===== config.mk =====
export PLATFORM = asap7
export DESIGN_NAME = dig_tick_event_counter
export DESIGN_NICKNAME = d
export VERILOG_FILES = /design/src/rtl/dig_tick_event_counter.sv
export SDC_FILE = /design/constraint.sdc
export NUM_CORES = 1
export LEC_CHECK = 0
export ABC_AREA = 1
export ABC_CLOCK_PERIOD_IN_PS = 390
export CORE_MARGIN = 1.2
export CORE_UTILIZATION = 60
export CORNER = WC
export CTS_CLUSTER_SIZE = 10
export DETAILED_ROUTE_END_ITERATION = 7
export DONT_BUFFER_PORTS = 1
export PLACE_DENSITY_LB_ADDON = 0.15
export SYNTH_ARGS = -nofsm -noshare
export SYNTH_HDL_FRONTEND = slang
export SYNTH_SLANG_ARGS = --single-unit

===== constraint.sdc =====
# times in ps, capacitances in fF
create_clock -name PORT_C -period 390 [get_ports PORT_C]
set_clock_uncertainty 5 [all_clocks]
set_input_delay 39 -clock PORT_C [delete_from_list [all_inputs] [get_ports PORT_C]]
set_output_delay 39 -clock PORT_C [all_outputs]
set_load 0.5 [all_outputs]

===== src/rtl/dig_tick_event_counter.sv =====
// dig_tick_event_counter
// Brings a slow, free-running level into the clk domain, turns each detected
// edge into a one-cycle tick and counts the ticks in a wrapping, clearable
// counter that pulses ovf on every wrap.
// Build option: define DIG_TICK_BOTH_EDGES_EN so that both rising and falling
// edges produce a tick. By default only rising edges do.
module dig_tick_event_counter #(
  parameter int unsigned Bits       = 8,
  parameter int unsigned maxValue   = 255,
  parameter int unsigned SyncStages = 2
) (
  input  logic            PORT_C,
  input  logic            PORT_nRst,
  input  logic            PORT_in,
  input  logic            PORT_en,
  input  logic            PORT_clr,
  output logic            PORT_tick,
  output logic [Bits-1:0] PORT_out,
  output logic            PORT_ovf
);

  localparam logic [Bits-1:0] MAX_COUNT = Bits'(maxValue);
  localparam logic [Bits-1:0] ONE       = Bits'(1);

  logic [SyncStages-1:0] sync_q;
  logic                  hist_q;
  logic                  sync_last;
  logic                  edge_det;
  logic                  at_max;

  assign sync_last = sync_q[SyncStages-1];

  // Synchroniser chain for the asynchronous input level.
  always_ff @(posedge PORT_C or negedge PORT_nRst) begin
    if (!PORT_nRst) begin
      sync_q <= '0;
    end else begin
      sync_q <= {sync_q[SyncStages-2:0], PORT_in};
    end
  end

  // History flop: the synchronised level one cycle ago. Clearing it to 0
  // means a level that is already high at reset release is counted once.
  always_ff @(posedge PORT_C or negedge PORT_nRst) begin
    if (!PORT_nRst) begin
      hist_q <= 1'b0;
    end else begin
      hist_q <= sync_last;
    end
  end

`ifdef DIG_TICK_BOTH_EDGES_EN
  assign edge_det = sync_last ^ hist_q;
`else
  assign edge_det = sync_last & ~hist_q;
`endif

  assign at_max = (PORT_out == MAX_COUNT);

  // Tick is a registered copy of the edge, independent of enable and clear.
  always_ff @(posedge PORT_C or negedge PORT_nRst) begin
    if (!PORT_nRst) begin
      PORT_tick <= 1'b0;
    end else begin
      PORT_tick <= edge_det;
    end
  end

  // Event counter: clear wins, then wrap at the terminal count, then increment.
  always_ff @(posedge PORT_C or negedge PORT_nRst) begin
    if (!PORT_nRst) begin
      PORT_out <= '0;
      PORT_ovf <= 1'b0;
    end else if (PORT_clr) begin
      PORT_out <= '0;
      PORT_ovf <= 1'b0;
    end else if (edge_det && PORT_en) begin
      if (at_max) begin
        PORT_out <= '0;
        PORT_ovf <= 1'b1;
      end else begin
        PORT_out <= PORT_out + ONE;
        PORT_ovf <= 1'b0;
      end
    end else begin
      PORT_ovf <= 1'b0;
    end
  end

endmodule


==> results of run 1 <==
==> final timing paths <==
check / slack (ps) / to / start
worst max-delay path: 53 / PORT_out[4] / PORT_out[0]
worst min-delay path: 17 / PORT_out[7] / PORT_nRst
worst max register to register: 53 / PORT_out[4] / PORT_out[0]
worst min register to register: 71 / sync_q[1] / sync_q[0]
max in group asynchronous: 330 / sync_q[1] / PORT_nRst
min in group PORT_C: 17 / PORT_out[2] / PORT_en
==> worst reg2reg max path: stages (launching register included) <==
cell         delay, ps
DFFASRHQNx1        117
NOR2x2              47
NAND2x2             32
NOR2x2              35
NAND2x2             33
OAI21x1             25
NOR2x2              18
==> Yosys cell counts <==
cell type    count  share of area
AND2x2           2          0.016
AO21x1           2          0.016
NOR2x2           3          0.040
INVx3            2          0.013
NOR3x1           2          0.030
XOR2x2           1          0.015
NAND2x2          2          0.027
TIEHIx1          1         0.0040
AND2x4           1          0.013
NOR2x1           6          0.049
BUFx2            1         0.0067
AOI211x1         3          0.049
AOI21x1          2          0.022
DFFASRHQNx1     13           0.46
NAND3x1          2          0.030
OAI21x1          4          0.043
INVx4            1         0.0081
BUFx4f           1          0.011
AND3x4           1          0.019
NAND2x1          4          0.032
INVx2            4          0.022
INVx1            7          0.028
NAND3x2          1          0.027
AND3x1           3          0.024
==> power groups by stage <==
| stage | combinational (W) | sequential (W) | clock, W |
|---|---|---|---|
| floorplan | 0.00000310 | 0.0000208 | 0 |
| CTS | 0.00000482 | 0.0000202 | 0.0000182 |
| global placement | 0.00000288 | 0.0000208 | 0 |
| global route | 0.00000523 | 0.0000203 | 0.0000190 |
| finish | 0.00000490 | 0.0000203 | 0.0000179 |
| detailed placement | 0.00000292 | 0.0000208 | 0 |
==> registers in the layout, summed over array words and instances (netlist names) <==
signal,count
PORT_out,8
PORT_ovf,1
PORT_tick,1
hist_q,1
sync_q,2
==> per-layer routing <==
metal / part of all wire / vias up
M6: 0 / 0
M3: 0.49 / 45
M1: - / 247
M4: 0.11 / 13
M7: 0 / -
M5: 0.071 / 0
M2: 0.32 / 362
==> cells by family (layout without fill, tap and decap cells) <==
| family | after synthesis | in the layout | share of synthesized area |
|---|---|---|---|
| AOI/OAI and AO/OA | 11 | 11 | 0.129 |
| xor gates and xnor gates | 1 | 1 | 0.0148 |
| other | 1 | 13 | 0.00404 |
| DFF | 13 | 13 | 0.456 |
| and+or+nand+nor | 27 | 27 | 0.307 |
| buffers and inverters | 16 | 28 | 0.0889 |
==> final cells by class <==
type | count | area, um2
Clock buffer | 4 | 0.292
Fill cell | 79 | 3.79
Inverter | 14 | 0.773
Multi-Input combinational cell | 39 | 4.88
Sequential cell | 13 | 4.93
Tap cell | 30 | 0.875
Tie cell | 13 | 0.569
Timing Repair Buffer | 10 | 0.729
==> metrics by stage <==
step	area, um2	utilization	power [W]
final	13.0	0.775	0.0000430
after global routing	13.0	0.775	0.0000445
after CTS	13.0	0.775	0.0000433
after detailed placement	12.1	0.719	0.0000237
after global placement	12.1	0.719	0.0000236
after floorplan	11.3	-	0.0000239
==> impl_metrics.tcl, run 1 <==
set metrics [dict create \
    grt.busiest_layer "M3" \
    clkLatencyLatePin_ps 62 \
    vdd_drop_max_v 0.00108 \
    worstMarginPinSlew_ps 101 \
    grt_pass1_vias 649 \
    worstSetupPathDepth 6 \
    mostFrequentLayoutCell "BUFx2" \
    cts_max_level 1 \
    crit_required_ps 420 \
    cp_cell_sequence "NOR2x2 > NAND2x2 > NOR2x2 > NAND2x2 > OAI21x1 > NOR2x2" \
    path_buf_inv 0 \
    fmax_mhz 2970 \
    seq_power_share 0.471 \
    rsz0062_at_grt "no" \
    avgViaCountPerCell 5.42 \
    drt-pass1-iter-count 2 \
    final_cells 123 \
    wl_m2_um 53 \
    relSlewSlack 0.684 \
    grt_use_total 0.0557 \
    cts_tree "built" \
    ys_ff_latch 13 \
    slew_viol_final 0 \
    endpoint_kind "flip-flop" \
    max_cap_viol_count 0 \
    num_vias 667 \
    switching_share 0.316 \
    powerDensity_nw_per_um2 3300 \
    drtIter0Drc 16 \
    criticalPathCategory "flip-flop to flip-flop" \
    io_buffers 0 \
    die_y_um 6.65 \
    cts_resized 0 \
    syn_area_um2 10.8 \
    cp_max_fo 5 \
    comb_power_share 0.114 \
    whs_ps 16.9 \
    place.gp.congestion 0.476 \
    r2r_cells 6 \
    hpwl_um 129 \
    arrival_ps 367 \
    die_w_um 6.65 \
    gr-usage-m3 0.109 \
    worst_path_max_delay_cell "DFFASRHQNx1" \
    design.core.area_um2 16.8 \
    avgRoutedWirePerCell_um 1.37 \
    drc 0 \
    ys_types 24 \
    cpMostUsedCell "NOR2x2" \
    fin_tns_setup_ps 0 \
    cts_hold_buf 9 \
    dp_slack_ps 54.9 \
    clock_sinks 13 \
    drive_gt1_frac 0.344 \
    p_leak_nw 114 \
    synth-seq-area-share 0.456 \
    finalCritPeriodShare 0.864 \
    worst_slack_ps 53.0 \
    cts_post_setup_buffers_inserted 0 \
    io_pins 15 \
    gr-usage-m2 0.107 \
    rows 15 \
    grt_first_pass_wirelength_um 292 \
    avgSynthCellArea_um2 0.157 \
    cts_buffers 3 \
    p_int_w 0.0000293 \
    cp-start-kind "flip-flop" \
    dp.cells 110 \
    grt_max_degree 14 \
    wl_m3_um 83 \
    overflow 0 \
    wirelength_um 168 \
    clockBufferDepth 2 \
    crit_family "simple AND/OR/NAND/NOR gates" \
    nNetsFinal 99 \
    start_util 0.642 \
    clockRootBuffer "BUFx2" \
    fin_crit_ps 337 \
    routed-wl-m4_um 19 \
    grt_util_m4 0.0274 \
    hp-class "input port to asynchronous set/reset pin" \
    fp.dieArea_um2 44.2 \
    p_clk_frac 0.416 \
    final_antenna_net_count 0 \
    power.net_switching_w 0.0000136 \
    status "finished clean" \
    layout-area-overhead-vs-synth_pct 20.6 \
    clk_pin_slew_ps 37 \
    finalHoldViolations 0 \
    layout_common_cells "BUFx2 (14), DFFASRHQNx1 (13), TIEHIx1 (13), INVx1 (7), NOR2x1 (6)" \
    netlist_instances 69 \
    antennaDiodeCount 0 \
    yosysWarnings 1 \
    final-setup-viol-count 0 \
    cpPeakStageDelay_ps 117 \
]
Power figures use the tool's default switching activity.
==> inputs of run 2 (changes only) <==
Settings changed: PLACE_DENSITY set to 0.78, PLACE_DENSITY_LB_ADDON 0.15 to not set.
==> impl_metrics.tcl, run 2 (same netlist as run 1, synthesis figures left out) <==
set metrics [dict create \
    status "finished clean" \
    place.gp.congestion 0.479 \
    fillCellCount 82 \
    final_antenna_net_count 0 \
    slew_viol_final 0 \
    avgViaCountPerCell 5.11 \
    cts_tree "built" \
    avgRoutedWirePerCell_um 1.30 \
    design.core.area_um2 16.8 \
    grt_max_degree 14 \
    grt_pass1_vias 668 \
    powerDensity_nw_per_um2 3270 \
    multi_input_area_um2 4.88 \
    top_register "PORT_out" \
    num_vias 628 \
    cp-start-kind "flip-flop" \
    rsz0062_at_grt "no" \
    clockRootBuffer "BUFx2" \
    io_buffers 0 \
    vdd_drop_max_v 0.00106 \
    clock_sinks 13 \
    utilization 0.775 \
    finalInstanceArea_um2 13.0 \
    endpoint_kind "flip-flop" \
    worstMarginPinSlew_ps 105 \
    rows 15 \
    fp.dieArea_um2 44.2 \
    clkLatencyLatePin_ps 61 \
    die_y_um 6.65 \
    fin_tns_setup_ps 0 \
    drt-pass1-iter-count 2 \
    wirelength_um 160 \
    hp-class "input port to asynchronous set/reset pin" \
    cts_post_setup_buffers_inserted 0 \
    final-setup-viol-count 0 \
    register_area_um2 4.93 \
    relSlewSlack 0.672 \
    r2r_cells 6 \
    max_cap_viol_count 0 \
    mostFrequentLayoutCell "BUFx2" \
    layout-area-overhead-vs-synth_pct 20.6 \
    arrival_ps 363 \
    die_w_um 6.65 \
    grt_use_total 0.0528 \
    finalCritPeriodShare 0.858 \
    nNetsFinal 99 \
    clockBufferDepth 2 \
    placed_area_um2 12.1 \
    drc 0 \
    criticalPathCategory "flip-flop to flip-flop" \
    io_pins 15 \
    largest_reg_flops 8 \
    layout_common_cells "BUFx2 (14), DFFASRHQNx1 (13), TIEHIx1 (13), INVx1 (7), NOR2x1 (6)" \
    hpwl_um 124 \
    clk_pin_slew_ps 35 \
    fmax_mhz 2990 \
    cp_max_fo 5 \
    cts_buffers 3 \
    drtIter0Drc 7 \
    finalHoldViolations 0 \
    grt_first_pass_wirelength_um 278 \
    crit_required_ps 418 \
    overflow 0 \
    start_util 0.642 \
    antennaDiodeCount 0 \
    cts_max_level 1 \
    fin_crit_ps 335 \
    top_regs "PORT_out: 8 flops, sync_q: 2 flops" \
    drive_gt1_frac 0.344 \
    p_leak_nw 114 \
]
-- run 2: power breakdown --
part | switching (W) | internal [W] | leakage, nW
combinational | 0.00000315 | 0.00000161 | 84.4
clock | 0.00000950 | 0.00000808 | 3.77
sequential | 0.000000604 | 0.0000196 | 25.9
-- run 2: critical path, stage by stage (launching register included) --
cell and delay, ps:
DFFASRHQNx1 123, NOR2x2 39, NAND2x2 26, NOR2x2 35, AOI21x1 23, AOI211x1 23, BUFx2 32
-- run 2: metal layers --
layer | vias up | track usage | wire, um
M1 | 246 | - | -
M2 | 333 | 0.0950 | 51
M3 | 38 | 0.0991 | 74
M4 | 11 | 0.0313 | 21
M5 | 0 | 0.0373 | 13
M6 | 0 | 0 | 0
M7 | - | 0 | 0
-- run 2: cell type report --
| class | instances | area share |
|---|---|---|
| tap | 30 | 0.0670 |
| multi-input combinational | 39 | 0.374 |
| timing repair buffer | 10 | 0.0559 |
| tie | 13 | 0.0436 |
| inverter | 14 | 0.0592 |
| sequential | 13 | 0.378 |
| clock buffer | 4 | 0.0223 |
-- run 2: final timing paths --
path                            slack [ps]   startpoint          end
min in group PORT_C                     19      PORT_en  PORT_out[2]
max in group asynchronous              333    PORT_nRst       hist_q
worst max register to register          55  PORT_out[0]  PORT_out[6]
worst max-delay path                    55  PORT_out[0]  PORT_out[6]
worst min-delay path                    18    PORT_nRst  PORT_out[7]
worst min register to register          66    sync_q[0]    sync_q[1]
-- run 2: timing repair --
item / in CTS / in global routing
hold endpoints to repair: 22 / 0
hold buffers: 9 / 0
resized for setup: 0 / 0
-- run 2: metrics by stage --
step	setup WS [ps]	power (W)	hold slack [ps]	instances
floorplan	74.0	0.0000239	5.75	81
global placement	64.3	0.0000237	6.07	110
detailed placement	57.0	0.0000237	6.04	110
CTS	54.2	0.0000429	17.2	123
global route	43.0	0.0000447	15.0	123
finish	55.2	0.0000427	18.0	123
==> inputs of run 3 (changes only) <==
Settings changed: CORE_UTILIZATION 60 to 45, CTS_BUF_LIST set to BUFx8_ASAP7_75t_R BUFx16f_ASAP7_75t_R, PLACE_DENSITY 0.78 to not set.
==> impl_metrics.tcl, run 3 (same netlist as run 1, synthesis figures left out) <==
set metrics [dict create \
    status "finished clean" \
    p_leak_nw 117 \
    crit_required_ps 416 \
    finalHoldViolations 0 \
    hpwl_um 128 \
    place.gp.congestion 0.475 \
    cts_resized 0 \
    fin_crit_ps 331 \
    dp_slack_ps 59.3 \
    drive_gt1_frac 0.322 \
    power_w 0.0000569 \
    rsz0062_at_grt "no" \
    num_vias 618 \
    clk_pin_slew_ps 19 \
    cp_max_fo 8 \
    grt_use_total 0.0455 \
    clockBufferDepth 2 \
    largest_reg_flops 8 \
    final_antenna_net_count 0 \
    avgRoutedWirePerCell_um 1.27 \
    drt-pass1-iter-count 2 \
    cts_tree "built" \
    nNetsFinal 96 \
    criticalPathCategory "flip-flop to flip-flop" \
    io_buffers 0 \
    grt_pass1_vias 628 \
    r2r-start "hist_q" \
    layout_common_cells "DFFASRHQNx1 (13), TIEHIx1 (13), INVx1 (7), BUFx2 (7), NOR2x1 (6)" \
    drc 0 \
    top_regs "PORT_out: 8 flops, sync_q: 2 flops" \
    routed-wl-m4_um 19 \
    placed_area_um2 12.2 \
    cts_post_setup_buffers_inserted 0 \
    vdd_drop_max_v 0.00186 \
    utilization 0.593 \
    top_register "PORT_out" \
    cp-start-kind "flip-flop" \
    finalInstanceArea_um2 13.2 \
    finalCritPeriodShare 0.850 \
    rows 17 \
    die_y_um 7.30 \
    io_pins 15 \
    design.core.area_um2 22.3 \
    endpoint_kind "flip-flop" \
    fp.dieArea_um2 53.3 \
    slew_viol_final 0 \
    worstMarginPinSlew_ps 98.8 \
    wl_m2_um 55 \
    grt_max_degree 14 \
    grt_first_pass_wirelength_um 285 \
    hp-class "input port to asynchronous set/reset pin" \
    wirelength_um 158 \
    cts_max_level 1 \
    worst_slack_ps 58.7 \
    avgViaCountPerCell 4.98 \
    wl_m3_um 70 \
    cts_buffers 3 \
    final-setup-viol-count 0 \
    start_util 0.485 \
    die_w_um 7.30 \
    antennaDiodeCount 0 \
    fmax_mhz 3020 \
    arrival_ps 357 \
    drtIter0Drc 7 \
    clockRootBuffer "BUFx8" \
    fin_tns_setup_ps 0 \
    clock_sinks 13 \
    fillCellCount 137 \
    max_cap_viol_count 0 \
    layout-area-overhead-vs-synth_pct 22.4 \
    overflow 0 \
    powerDensity_nw_per_um2 4300 \
    clkLatencyLatePin_ps 61 \
    startpoint "hist_q" \
    relSlewSlack 0.691 \
]
[run 3: cell types whose count changed in the layout (fill, tap and decap cells not counted)]
cell | before | now
BUFx2 | 14 | 7
BUFx8 | 0 | 3
INVx2 | 4 | 5
[run 3: what timing repair did]
item	in CTS	in global routing
setup endpoints to repair	0	0
endpoints found under the hold margin	20	0
hold buffers	6	0
[run 3: power breakdown]
group          switching [W]  internal (W)  leakage [nW]
Clock              0.0000111     0.0000209          10.6
Combinational     0.00000303    0.00000142          80.3
Sequential       0.000000586     0.0000198          25.9
[run 3: worst paths after layout]
kind                                     to  slack [ps]  depth (start not counted)
worst max-delay path            PORT_out[4]          59                          5
worst min-delay path            PORT_out[1]         0.8                          2
worst max register to register  PORT_out[4]          59                          5
worst min register to register    sync_q[1]          64                          1
max in group asynchronous       PORT_out[5]         354                          2
min in group PORT_C             PORT_out[6]           1                          2
[run 3: stage by stage]
step                std cells  hold WS (ps)
finish                    124         0.821
global route              124          3.53
CTS                       124         0.752
detailed placement        114          6.13
global placement          114          6.08
floorplan                  81          5.75
[run 3: final cells by class]
type	count	area (um2)	share of cell area
Timing Repair Buffer	7	0.510	0.0385
Clock inverter	1	0.0583	0.00441
Clock buffer	3	0.525	0.0396
Multi-Input combinational cell	39	4.88	0.369
Tap cell	34	0.991	0.0749
Inverter	14	0.773	0.0584
Tie cell	13	0.569	0.0430
Sequential cell	13	4.93	0.372
[run 3: worst max-delay path, cell delays in order (launching register included)]
cell and delay [ps]:
DFFASRHQNx1 109, NAND3x2 62, NOR2x2 49, NAND2x2 33, OAI21x1 25, NOR2x2 17
[run 3: metal layers]
layer	global-route usage	share of wire
M2	0.0847	0.35
M3	0.0803	0.44
M7	0	0
M6	0	0
M4	0.0300	0.12
M5	0.0325	0.082
